<file path="config.mk">
export PLATFORM = ihp-sg13g2
export DESIGN_NAME = instr_fetch_buffer
export DESIGN_NICKNAME = d
export VERILOG_FILES = /design/src/rtl/cpu_pkg.sv /design/src/rtl/sync_fifo.sv /design/src/rtl/instr_fetch_buffer.sv
export SDC_FILE = /design/constraint.sdc
export NUM_CORES = 1
export LEC_CHECK = 0
export ABC_AREA = 1
export BUFFER_PORTS_ARGS = -buffer_cell sg13g2_buf_2
export CAP_MARGIN = 25
export CORE_MARGIN = 20
export CORE_UTILIZATION = 62
export DETAILED_ROUTE_END_ITERATION = 10
export PLACE_DENSITY = 0.94
export SKIP_CTS_REPAIR_TIMING = 1
export SLEW_MARGIN = 10
export SYNTH_ARGS = -nofsm -noshare
export SYNTH_HDL_FRONTEND = slang
export SYNTH_SLANG_ARGS = --single-unit
</file>
<file path="constraint.sdc">
create_clock -name clock -period 2.8 [get_ports clock]
set_input_delay 0.14 -clock clock [delete_from_list [all_inputs] [get_ports clock]]
set_output_delay 0.14 -clock clock [all_outputs]
set_load 0.01 [all_outputs]
</file>
<file path="src/rtl/cpu_pkg.sv">
// cpu_pkg: shared CPU constants used by the fetch stage and its neighbours.
//   - opcode constants for the jump/branch instructions seen by the PC unit
//   - instruction field positions
//   - default instruction queue depth
//   - sign_ext16: sign-extends the immediate field of an instruction word
package cpu_pkg;

  localparam logic [5:0] OP_J   = 6'b000010;
  localparam logic [5:0] OP_JAL = 6'b000011;
  localparam logic [5:0] OP_BEQ = 6'b000100;
  localparam logic [5:0] OP_BNE = 6'b000101;

  localparam int OPC_MSB = 31;
  localparam int IMM_W   = 16;
  localparam int JIDX_W  = 26;

  localparam int DEF_DEPTH = 4;

  function automatic logic [31:0] sign_ext16(input logic [31:0] instr);
    return {{(32-IMM_W){instr[IMM_W-1]}}, instr[IMM_W-1:0]};
  endfunction

endpackage

</file>
<file path="src/rtl/sync_fifo.sv">
// sync_fifo: registered circular FIFO with synchronous clear.
// Ports:
//   clock, reset_n      clock, asynchronous active-low reset
//   clear               drop all entries (wins over push/pop)
//   push, din           write din at tail (allowed when full if popping)
//   pop                 remove head (ignored when empty)
//   dout                head entry (undefined when empty)
//   full, empty, count  occupancy status
module sync_fifo #(
  parameter int W  = 32,
  parameter int D  = 4,
  parameter int CW = $clog2(D+1)
) (
  input  logic          clock,
  input  logic          reset_n,
  input  logic          clear,
  input  logic          push,
  input  logic          pop,
  input  logic [W-1:0]  din,
  output logic [W-1:0]  dout,
  output logic          full,
  output logic          empty,
  output logic [CW-1:0] count
);
  localparam int PW = (D > 1) ? $clog2(D) : 1;

  logic [W-1:0]  mem [D];
  logic [PW-1:0] rd_ptr, wr_ptr;
  logic          do_push, do_pop;

  function automatic logic [PW-1:0] nxt(input logic [PW-1:0] p);
    return (p == PW'(D-1)) ? '0 : p + 1'b1;
  endfunction

  assign empty   = (count == '0);
  assign full    = (count == CW'(D));
  assign do_pop  = pop & ~empty;
  // A push on a full FIFO is fine when the head leaves the same cycle.
  assign do_push = push & (~full | do_pop);
  assign dout    = mem[rd_ptr];

  always_ff @(posedge clock or negedge reset_n) begin
    if (!reset_n) begin
      rd_ptr <= '0;
      wr_ptr <= '0;
      count  <= '0;
    end else if (clear) begin
      rd_ptr <= '0;
      wr_ptr <= '0;
      count  <= '0;
    end else begin
      if (do_push) wr_ptr <= nxt(wr_ptr);
      if (do_pop)  rd_ptr <= nxt(rd_ptr);
      count <= count + CW'(do_push) - CW'(do_pop);
    end
  end

  // Storage carries no reset; consumers gate dout with empty.
  always_ff @(posedge clock) begin
    if (do_push && !clear) mem[wr_ptr] <= din;
  end

endmodule

</file>
<file path="src/rtl/instr_fetch_buffer.sv">
// instr_fetch_buffer: fetch stage between the PC unit and decode.
// Accepts a PC per cycle, reads imem, queues {pc, instr} in order and
// presents the head to decode with decoded opcode / immediate / jump target.
// Ports:
//   clock, reset_n                  clock, asynchronous active-low reset
//   pc_in, pc_valid, pc_ready       PC handshake from the PC unit
//   flush                           redirect: drop queued and in-flight fetches
//   imem_req, imem_addr, imem_gnt   read request channel
//   imem_rvalid, imem_rdata         in-order read response
//   id_valid, id_ready              head handshake to decode
//   id_instr, id_pc                 head entry (zero when queue empty)
//   id_opcode, id_sign_ext, id_target  fields derived from the head
module instr_fetch_buffer
  import cpu_pkg::*;
#(
  parameter int DEPTH = DEF_DEPTH,
  parameter int AW    = 32
) (
  input  logic          clock,
  input  logic          reset_n,
  input  logic [AW-1:0] pc_in,
  input  logic          pc_valid,
  output logic          pc_ready,
  input  logic          flush,
  output logic          imem_req,
  output logic [AW-1:0] imem_addr,
  input  logic          imem_gnt,
  input  logic          imem_rvalid,
  input  logic [31:0]   imem_rdata,
  output logic          id_valid,
  input  logic          id_ready,
  output logic [31:0]   id_instr,
  output logic [AW-1:0] id_pc,
  output logic [5:0]    id_opcode,
  output logic [31:0]   id_sign_ext,
  output logic [AW-1:0] id_target
);
  localparam int CW = $clog2(DEPTH+1);
  localparam logic RUN   = 1'b0;
  localparam logic DRAIN = 1'b1;

  logic          state;
  logic [CW-1:0] outst, drop, occ, tag_cnt;
  logic          credit, rsp_take, q_empty;
  logic [CW:0]   pending, drop_flush;
  logic [AW-1:0] tag_pc;
  logic [AW+31:0] q_head;
  logic          unused_sigs;

  assign credit   = ({1'b0, occ} + {1'b0, outst}) < (CW+1)'(DEPTH);
  // reset_n gates the request so nothing is issued while reset is held.
  assign imem_req  = reset_n & (state == RUN) & pc_valid & credit & ~flush;
  assign imem_addr = pc_in;
  assign pc_ready  = imem_req & imem_gnt;

  // Responses are queued only in RUN outside a flush; drained or stray
  // responses never reach the queue.
  assign rsp_take = imem_rvalid & (state == RUN) & (outst != '0) & ~flush;

  // Responses still owed after a flush: drop is only non-zero in DRAIN,
  // where outst is zero, so the sum covers a flush in either state.
  assign pending    = {1'b0, outst} + {1'b0, drop};
  assign drop_flush = pending - (CW+1)'(imem_rvalid && pending != '0);

  sync_fifo #(.W(AW), .D(DEPTH)) u_tag_fifo (
    .clock(clock), .reset_n(reset_n), .clear(flush),
    .push(pc_ready), .pop(rsp_take), .din(pc_in),
    .dout(tag_pc), .full(), .empty(), .count(tag_cnt)
  );

  sync_fifo #(.W(AW+32), .D(DEPTH)) u_instr_q (
    .clock(clock), .reset_n(reset_n), .clear(flush),
    .push(rsp_take), .pop(id_valid & id_ready), .din({tag_pc, imem_rdata}),
    .dout(q_head), .full(), .empty(q_empty), .count(occ)
  );

  assign unused_sigs = ^tag_cnt;

  always_ff @(posedge clock or negedge reset_n) begin
    if (!reset_n) begin
      state <= RUN;
      outst <= '0;
      drop  <= '0;
    end else if (flush) begin
      outst <= '0;
      drop  <= drop_flush[CW-1:0];
      state <= (drop_flush != '0) ? DRAIN : RUN;
    end else if (state == DRAIN) begin
      if (imem_rvalid && drop != '0) begin
        drop <= drop - 1'b1;
        if (drop == CW'(1)) state <= RUN;
      end
    end else begin
      outst <= outst + CW'(pc_ready) - CW'(rsp_take);
    end
  end

  assign id_valid    = ~q_empty;
  assign id_instr    = q_empty ? '0 : q_head[31:0];
  assign id_pc       = q_empty ? '0 : q_head[AW+31:32];
  assign id_opcode   = id_instr[OPC_MSB -: 6];
  assign id_sign_ext = sign_ext16(id_instr);
  assign id_target   = {id_pc[AW-1:JIDX_W], id_instr[JIDX_W-1:0]};

  // A response with nothing outstanding and nothing to drop is a memory
  // protocol violation; it is ignored above.
  always @(posedge clock) begin
    if (reset_n) assert (!(imem_rvalid && outst == '0 && drop == '0));
  end

endmodule

</file>
==> flow_metrics.tcl, run 1 <==
set metrics [dict create \
    drc_errors 0 \
    synthTopCellsByArea "dfrbpq_1, a21oi_1, o21ai_1, nand2_1, buf_1" \
    die_y_um 282 \
    numCtsBuffers 60 \
    via_per_inst 6.00 \
    netlist.area_leader.share 0.545 \
    nets 2980 \
    slew_headroom 0.810 \
    drt-wirelength-per-cell_um 26.0 \
    p_comb_frac 0.081 \
    yosysMostFrequentCell "dfrbpq_1" \
    slowest_delay_ns 0.36 \
    place_congestion 0.587 \
    worstSetupPathType "input port to flip-flop" \
    cts_tree "built" \
    initial_core_util 0.632 \
    finClkSkew_ns 0.0124 \
    cts-root-buf "buf_8" \
    ioPinCount 240 \
    cp_max_fo 8 \
    coreArea_mm2 0.0576 \
    grt.total_usage 0.117 \
    p_sw_uw 2590 \
    path_delay_family "buffers and inverters" \
    synth.avg_cell_area_um2 16.1 \
    via_count 17500 \
    diodes 0 \
    synthFlopType "dfrbpq_1" \
    dr.pass1.iters 5 \
    rsz0062_at_grt "no" \
    route.metal4.wl_um 4760 \
    ys_seq_area_frac 0.545 \
    max_cap_viol_count 0 \
    io_buffer_count 239 \
    yosys_warnings 1 \
    overflow 0 \
    setup_ws_ns 0.536 \
    intPower_uw 11900 \
    p_sw_frac 0.179 \
    status "finished, final reports clean" \
    finalMaxSlewViolations 0 \
    finalSetupTns_ns 0 \
    grt_max_degree 9 \
    synth.largest_area_cell "dfrbpq_1" \
    clkPwrFrac 0.333 \
    power_frac_seq 0.587 \
    hold_slack_ns 0.0531 \
    synth_common_cells "dfrbpq_1, a21oi_1, o21ai_1" \
    drive_above_1_share 0.116 \
    power_uw 14500 \
    powerDensity_mw_per_mm2 335 \
    row_count 63 \
    area_growth_syn_to_layout_pct 18.7 \
    cts-htree-levels 3 \
    fmax_ghz 0.442 \
    post-place-ws_ns 0.695 \
    irDropWorstVdd_uv 4900 \
    wl_metal3_um 31300 \
    crit_top_cell "buf_1" \
    finalCriticalPeriod_ns 2.26 \
    first_global_vias 16800 \
    cp_data_required_time_ns 2.98 \
    die_area_mm2 0.0797 \
    end_kind "flip-flop" \
    yosys_register_bits 405 \
    p_leak_uw 1.23 \
    path_cells "dlygate4sd3_1 -> buf_2 -> buf_1 -> nor2_2 -> nand2_2 -> nor3_2 -> nand3_1 -> inv_2 -> nand3_1 -> buf_1 -> buf_1 -> buf_1 -> o21ai_1" \
    cp-start-kind "input port" \
    synthDistinctLibCells 27 \
    nWellTaps 0 \
    finalSetupViolCount 0 \
    clkTransAtPathRegs_ns 0.03 \
    clockBufferDepth 3 \
    arrival_ns 2.44 \
    worst_pin_slew_ns 0.476 \
    grt_antenna_before_repair 0 \
    fin_crit_sh 0.808 \
    path_buf_inv 7 \
    worstSkewPairLatency_ns 0.34 \
    dieWidth_um 282 \
    drt-initial-drc-count 1394 \
    hold_viol_final 0 \
    clock_sinks 405 \
    postRouteAntennaNets 0 \
    hold_class "input port to flip-flop" \
    syn-instance-count 2263 \
    metal2_length_um 39700 \
    routed_wl_um 75800 \
    drv_fanout 0 \
    hpwl_um 55600 \
    crit_slowest_cell "dlygate4sd3_1" \
    grt_first_pass_wirelength_um 114000 \
    synthesis.area_mm2 0.0364 \
]
worst reg2reg max path, delay by kind of cell (launching register included):
| kind | cells | stage delay, ns |
|---|---|---|
| compound gates | 1 | 0.18 |
| buf+inv | 5 | 0.80 |
| flops | 1 | 0.20 |
| simple gates | 5 | 0.82 |
through the flow:
stage	utilization	instance area [um2]	instances
detailed placement	0.692	39900	2814
finish	0.750	43200	2913
global route	0.750	43200	2913
CTS	0.740	42700	2880
global placement	0.692	39900	2814
floorplan	-	39200	2646
final timing paths:
check | startpoint | to | slack (ns) | cells past startpoint
worst max-delay path | flush | u_tag_fifo.mem[2][3] | 0.54 | 13
worst min-delay path | pc_in[7] | u_tag_fifo.mem[2][7] | 0.05 | 3
worst max register to register | outst[1] | u_tag_fifo.mem[2][3] | 0.64 | 11
worst min register to register | u_tag_fifo.mem[2][30] | u_tag_fifo.mem[2][30] | 0.29 | 2
max in group asynchronous | reset_n | u_instr_q.wr_ptr[1] | 2.00 | 4
min in group asynchronous | reset_n | u_tag_fifo.rd_ptr[1] | 0.24 | 2
final cells by class:
type | count | area [um2]
clock buffer | 66 | 2780
fill | 2229 | 14400
inverter | 189 | 1030
multi-input combinational | 1365 | 12400
sequential | 405 | 19800
tie | 384 | 2790
timing repair buffer | 504 | 4410
state kept, by name (all words and copies together), names as in the netlist:
name / cells
outst: 3
state: 1
u_instr_q.wr_ptr: 2
u_instr_q.mem: 256
u_tag_fifo.rd_ptr: 2
u_instr_q.count: 3
u_instr_q.rd_ptr: 2
drop: 3
u_tag_fifo.wr_ptr: 2
u_tag_fifo.count: 3
u_tag_fifo.mem: 128
power by group through the flow:
stage	Sequential [uW]	Combinational [uW]	Clock, uW
2_1_floorplan	8470	866	0
3_3_place_gp	8520	1020	0
3_5_place_dp	8550	1090	0
4_1_cts	8490	1110	4830
5_1_grt	8520	1300	5020
6_report	8500	1170	4820
cell families (layout without fill, tap and decap cells):
logic type      after synthesis  after routing  synth area share
flops                       405            405             0.545
xor+xnor                      8              8           0.00319
simple gates                597            597             0.129
mux                          64             64            0.0319
other cells                   1            384          0.000199
buf+inv                     492            759             0.115
compound gates              696            696             0.175
placed cells by master, fill, tap and decap left out, types with 34 or more instances in the layout:
master and instances:
nand2_1 302, a21oi_1 332, a22oi_1 34, buf_2 243, mux2_1 64, nand2b_1 69, inv_1 188, dfrbpq_1 405
o21ai_1 330, nand3_1 47, tiehi 384, buf_1 227, buf_16 56, nor2_1 126
routing by layer:
layer / GRT usage / share of wire / up-vias
Metal5: 0 / 0.00016 / -
Metal4: 0.00538 / 0.063 / 6
Metal3: 0.175 / 0.41 / 828
Metal2: 0.304 / 0.52 / 8097
Metal1: - / - / 8548
Power figures use the tool's default switching activity.
==> run 2: changes to the inputs <==
--- a/config.mk
+++ b/config.mk
@@ -5,13 +5,13 @@
 export SDC_FILE = /design/constraint.sdc
 export NUM_CORES = 1
 export LEC_CHECK = 0
-export ABC_AREA = 1
+export ABC_AREA = 0
 export BUFFER_PORTS_ARGS = -buffer_cell sg13g2_buf_2
 export CAP_MARGIN = 25
 export CORE_MARGIN = 20
-export CORE_UTILIZATION = 62
+export CORE_UTILIZATION = 58
 export DETAILED_ROUTE_END_ITERATION = 10
-export PLACE_DENSITY = 0.94
+export PLACE_DENSITY = 0.89
 export SKIP_CTS_REPAIR_TIMING = 1
 export SLEW_MARGIN = 10
 export SYNTH_ARGS = -nofsm -noshare
==> constraint.sdc (replaced) <==
create_clock -name clock -period 2.2 [get_ports clock]
set_input_delay 0.11 -clock clock [delete_from_list [all_inputs] [get_ports clock]]
set_output_delay 0.11 -clock clock [all_outputs]
set_load 0.01 [all_outputs]
==> run 2 against run 1 <==
  * Count of clock-buffer cells in the layout did not move
  * Via count fell by 32%
  * Total power rose by 27%
  * Largest power group unchanged
  * Setup slack got worse by 0.18 ns
  * Critical endpoint is now u_tag_fifo.mem[3][8]
==> flow_metrics.tcl, run 2 <==
set metrics [dict create \
    via_per_inst 5.94 \
    synthFlopType "dfrbpq_1" \
    grt_antenna_before_repair 0 \
    cp_max_fo 8 \
    synthDistinctLibCells 37 \
    dr.pass1.iters 4 \
    arrival_ns 2.06 \
    finalSetupTns_ns 0 \
    ioPinCount 240 \
    grt_max_degree 9 \
    overflow 0 \
    cts-root-buf "buf_8" \
    min_path_cells 2 \
    clockBufferDepth 3 \
    hpwl_um 47700 \
    synth.largest_area_cell "dfrbpq_1" \
    nWellTaps 0 \
    hold_class "input port to flip-flop" \
    nFillCells 2236 \
    layout_common_cells "dfrbpq_1, tiehi, mux2_1" \
    layout_commonest_cell "dfrbpq_1" \
    hold_start "pc_in[1]" \
    clkTransAtPathRegs_ns 0.03 \
    ys_seq_area_frac 0.566 \
    rsz0062_at_grt "no" \
    postLayoutCoreUtil 0.717 \
    finClkSkew_ns 0.0147 \
    clock_sinks 405 \
    drc_errors 0 \
    grt_use_metal3 0.153 \
    yosysMostFrequentCell "dfrbpq_1" \
    yosys_register_bits 405 \
    routed_wl_um 65800 \
    worstSetupPathType "flip-flop to flip-flop" \
    via_count 11900 \
    rrSetupSlack_ns 0.35 \
    worstSkewPairLatency_ns 0.34 \
    irDropWorstVdd_uv 10500 \
    grt_first_pass_wirelength_um 95200 \
    area_growth_syn_to_layout_pct 21.4 \
    syn-instance-count 1329 \
    cp-start-kind "flip-flop" \
    numCtsBuffers 60 \
    synth_common_cells "dfrbpq_1, mux2_1, buf_1" \
    drv_fanout 0 \
    r2r-start "u_instr_q.count[2]" \
    powerDensity_mw_per_mm2 431 \
    cts_tree "built" \
    fmax_ghz 0.541 \
    diodes 0 \
    io_buffer_count 239 \
    coreArea_mm2 0.0593 \
    place_congestion 0.540 \
    r2r_end "u_tag_fifo.mem[3][8]" \
    p_leak_uw 1.41 \
    drt-initial-drc-count 628 \
    finalSetupViolCount 0 \
    synthTopCellsByArea "dfrbpq_1, mux2_1, mux4_1, buf_1, buf_16" \
    finalMaxSlewViolations 0 \
    die_y_um 286 \
    synth.avg_cell_area_um2 26.4 \
    groute.layer.metal4.usage 0.00117 \
    grt_use_metal2 0.254 \
    status "finished, final reports clean" \
    drt-wirelength-per-cell_um 32.8 \
    finalCriticalPeriod_ns 1.85 \
    postRouteAntennaNets 0 \
    cts-htree-levels 3 \
    yosys_warnings 1 \
    largest_reg_flops 256 \
    drive_above_1_share 0.170 \
    r2r_cells 8 \
    regMostFlops "u_instr_q.mem" \
    whs_endpoint "u_tag_fifo.mem[2][1]" \
    reg_top3 "u_instr_q.mem (256), u_tag_fifo.mem (128)" \
    die_area_mm2 0.0817 \
    grt.total_usage 0.0993 \
    hold_viol_final 0 \
    max_cap_viol_count 0 \
    dieWidth_um 286 \
    slew_headroom 0.835 \
    nets 2071 \
    busiest_layer "Metal2" \
    cp_data_required_time_ns 2.41 \
    netlist.area_leader.share 0.566 \
    first_global_vias 12700 \
    initial_core_util 0.591 \
    row_count 64 \
    end_kind "flip-flop" \
    worst_pin_slew_ns 0.414 \
    synthesis.area_mm2 0.0350 \
    fin_crit_sh 0.840 \
]
run 2: area by class of cell:
| cell class | instances | area, um2 | share of cell area |
|---|---|---|---|
| clock buffers | 66 | 2780 | 0.0653 |
| inverters | 16 | 96.2 | 0.00226 |
| tie cells | 384 | 2790 | 0.0655 |
| repair buffers | 434 | 4230 | 0.0994 |
| flip-flops and latches | 405 | 19800 | 0.466 |
| multi-input cells | 699 | 12800 | 0.301 |
run 2: worst max path at each step:
stage,startpoint,end,slack [ns]
2_1_floorplan,u_instr_q.count[2],u_tag_fifo.mem[1][10],0.76
3_3_place_gp,outst[2],u_tag_fifo.mem[0][15],0.20
3_5_place_dp,outst[2],u_tag_fifo.mem[0][3],0.13
4_1_cts,outst[2],u_tag_fifo.mem[0][3],0.1
5_1_grt,outst[2],u_tag_fifo.mem[1][5],0.23
6_report,u_instr_q.count[2],u_tag_fifo.mem[3][8],0.35
run 2: critical path, cell delays in order (launching register included):
cell and delay [ns]:
dfrbpq_1 0.25, nor4_2 0.22, nand4_1 0.25, a221oi_1 0.14, buf_2 0.16, nand3_1 0.13, buf_1 0.19, buf_1 0.21
mux2_1 0.18
run 2: power by group:
group          switching [uW]  internal (uW)  total (uW)
clock network            2100           4000        6110
logic                     614            736        1350
registers                 215          10700       10900
run 2: logic make-up (layout without fill, tap and decap cells):
family | after synthesis | after routing | synth area share
flip-flops | 405 | 405 | 0.566
multiplexers | 482 | 482 | 0.304
AO/OA/AOI/OAI | 51 | 51 | 0.0155
buffers and inverters | 224 | 516 | 0.0681
other | 1 | 384 | 0.000207
XOR/XNOR | 13 | 13 | 0.00538
AND/OR/NAND/NOR | 153 | 153 | 0.0403
run 2: stage by stage:
step	setup slack (ns)	area, um2	cells	total power [uW]	hold slack (ns)
after detailed placement	0.126	38700	1872	12200	0.282
final	0.352	42500	2004	18400	0.0228
after global routing	0.234	42500	2004	18800	0.000219
after floorplan	0.759	37800	1712	11900	0.207
after CTS	0.0990	41500	1938	18300	-0.0838
after global placement	0.200	38700	1872	12100	0.279
run 2: layer usage:
metal   wire length [um]  up-vias
Metal5                 9        -
Metal4              1320        2
Metal3             27600      215
Metal2             36900     5590
Metal1                 -     6098
==> run 3: changes to the inputs <==
--- a/config.mk
+++ b/config.mk
@@ -5,13 +5,13 @@
 export SDC_FILE = /design/constraint.sdc
 export NUM_CORES = 1
 export LEC_CHECK = 0
-export ABC_AREA = 0
+export ABC_AREA = 1
 export BUFFER_PORTS_ARGS = -buffer_cell sg13g2_buf_2
 export CAP_MARGIN = 25
 export CORE_MARGIN = 20
-export CORE_UTILIZATION = 58
+export CORE_UTILIZATION = 53
 export DETAILED_ROUTE_END_ITERATION = 10
-export PLACE_DENSITY = 0.89
+export PLACE_DENSITY = 0.85
 export SKIP_CTS_REPAIR_TIMING = 1
 export SLEW_MARGIN = 10
 export SYNTH_ARGS = -nofsm -noshare
==> constraint.sdc (replaced) <==
create_clock -name clock -period 1.7 [get_ports clock]
set_input_delay 0.085 -clock clock [delete_from_list [all_inputs] [get_ports clock]]
set_output_delay 0.085 -clock clock [all_outputs]
set_load 0.01 [all_outputs]
==> run 3 against run 2 <==
  * Non-clock buffer count rose by 113
  * Sequential share of layout area fell by 1.8 points
  * Count of clock-buffer cells in the layout did not move
  * Total power rose by 30%
  * Sequential cell count did not move
  * Critical path type is now input port to flip-flop
  * Wire length rose by 9.9%
  * First-iteration DRC count rose by 30%
  * Sequential power rose by 28%
  * Final cell count rose by 48%
==> flow_metrics.tcl, run 3 (synthesis gave the netlist of run 1 again) <==
set metrics [dict create \
    via_per_inst 5.67 \
    overflow 0 \
    max_cap_viol_count 0 \
    metal2_length_um 37500 \
    first_global_vias 16500 \
    cp_data_required_time_ns 1.89 \
    powerDensity_mw_per_mm2 537 \
    fin_crit_sh 0.944 \
    nets 3023 \
    hold_slack_ns 0.0209 \
    finalSetupViolCount 0 \
    worst_pin_slew_ns 0.311 \
    irDropWorstVdd_uv 19900 \
    coreArea_mm2 0.0672 \
    final_area_mm2 0.0443 \
    hpwl_um 55400 \
    finClkSkew_ns 0.00975 \
    grt_antenna_before_repair 0 \
    clockBufferDepth 3 \
    finalMaxSlewViolations 0 \
    place_congestion 0.523 \
    cts_tree "built" \
    cp_max_fo 8 \
    area_growth_syn_to_layout_pct 21.8 \
    status "finished, final reports clean" \
    whs_endpoint "u_tag_fifo.mem[2][0]" \
    layout_commonest_cell "dfrbpq_1" \
    route.metal4.wl_um 3080 \
    fmax_ghz 0.623 \
    r2r_end "u_tag_fifo.mem[2][12]" \
    dieWidth_um 302 \
    finalCriticalPeriod_ns 1.61 \
    postRouteAntennaNets 0 \
    diodes 0 \
    hold_class "input port to flip-flop" \
    die_area_mm2 0.0912 \
    slew_headroom 0.876 \
    placed_cell_area_mm2 0.0404 \
    initial_core_util 0.541 \
    drive_above_1_share 0.153 \
    via_count 16800 \
    post-place-ws_ns 0.0506 \
    hold_start "pc_in[0]" \
    setup_ws_ns 0.0947 \
    ioPinCount 240 \
    hold_viol_final 0 \
    grt_first_pass_wirelength_um 108000 \
    clock_sinks 405 \
    nWellTaps 0 \
    drt-wirelength-per-cell_um 24.4 \
    finalSetupTns_ns 0 \
    rrSetupSlack_ns 0.10 \
    reg_top3 "u_instr_q.mem (256), u_tag_fifo.mem (128)" \
    p_leak_uw 1.75 \
    rsz0062_at_grt "yes" \
    io_buffer_count 239 \
    cp-start-kind "input port" \
    arrival_ns 1.79 \
    routed_wl_um 72200 \
    drv_fanout 0 \
    dr.pass1.iters 5 \
    cts-root-buf "buf_8" \
    die_y_um 302 \
    cts-htree-levels 3 \
    row_count 68 \
    worstSetupPathType "input port to flip-flop" \
    numCtsBuffers 60 \
    grt_max_degree 9 \
    min_path_cells 3 \
    grt.total_usage 0.0979 \
    layout_common_cells "dfrbpq_1, tiehi, o21ai_1" \
    end_kind "flip-flop" \
    wl_metal3_um 31600 \
    postLayoutCoreUtil 0.659 \
    largest_reg_flops 256 \
    r2r-start "outst[0]" \
    clkTransAtPathRegs_ns 0.03 \
    regMostFlops "u_instr_q.mem" \
    drc_errors 0 \
    r2r_cells 11 \
    drt-initial-drc-count 819 \
    worstSkewPairLatency_ns 0.33 \
]
run 3: final cells by class:
type / count / area (um2)
clock buffers: 66 / 2780
fillers: 3148 / 22900
inverters: 189 / 1040
multi-input cells: 1365 / 12500
flip-flops and latches: 405 / 19800
tie cells: 384 / 2790
repair buffers: 547 / 5400
run 3: power breakdown:
group          total (uW)  switching, uW  internal [uW]
logic                1920           1170            749
registers           14000            316          13700
clock network        7880           2700           5180
total               23800           4190          19600
run 3: how the worst max path moves through the flow:
stage                              from                    end  slack [ns]  cells after the start
floorplan           u_instr_q.rd_ptr[1]        id_sign_ext[15]        0.33                      7
global placement               outst[2]   u_tag_fifo.mem[0][9]        0.16                      9
detailed placement             outst[2]  u_tag_fifo.mem[3][10]        0.05                     10
CTS                 u_instr_q.rd_ptr[0]          id_target[24]       -0.26                      8
global route                   outst[2]  u_tag_fifo.mem[2][12]       -0.04                     11
finish                            flush  u_tag_fifo.mem[2][12]        0.09                     12
run 3: worst max-delay path: stages:
cell,delay (ns)
dlygate4sd3_1,0.36
buf_2,0.10
nor3_2,0.14
nand2_2,0.12
nand2b_1,0.06
nand3_1,0.10
buf_4,0.12
inv_2,0.05
nand3_1,0.24
buf_4,0.17
buf_2,0.11
o21ai_1,0.12
run 3: metrics by stage:
step                      power [uW]  std cells
after CTS                      23700       2898
after global routing           24500       2956
after floorplan                15400       2646
after global placement         15700       2832
final                          23800       2956
after detailed placement       15900       2832
run 3: metal layers:
layer / up-vias / share of wire / global-route usage
Metal1: 8638 / - / -
Metal2: 7606 / 0.52 / 0.239
Metal4: 10 / 0.043 / 0.00433
Metal5: - / 0.00019 / 0
Metal3: 509 / 0.44 / 0.157
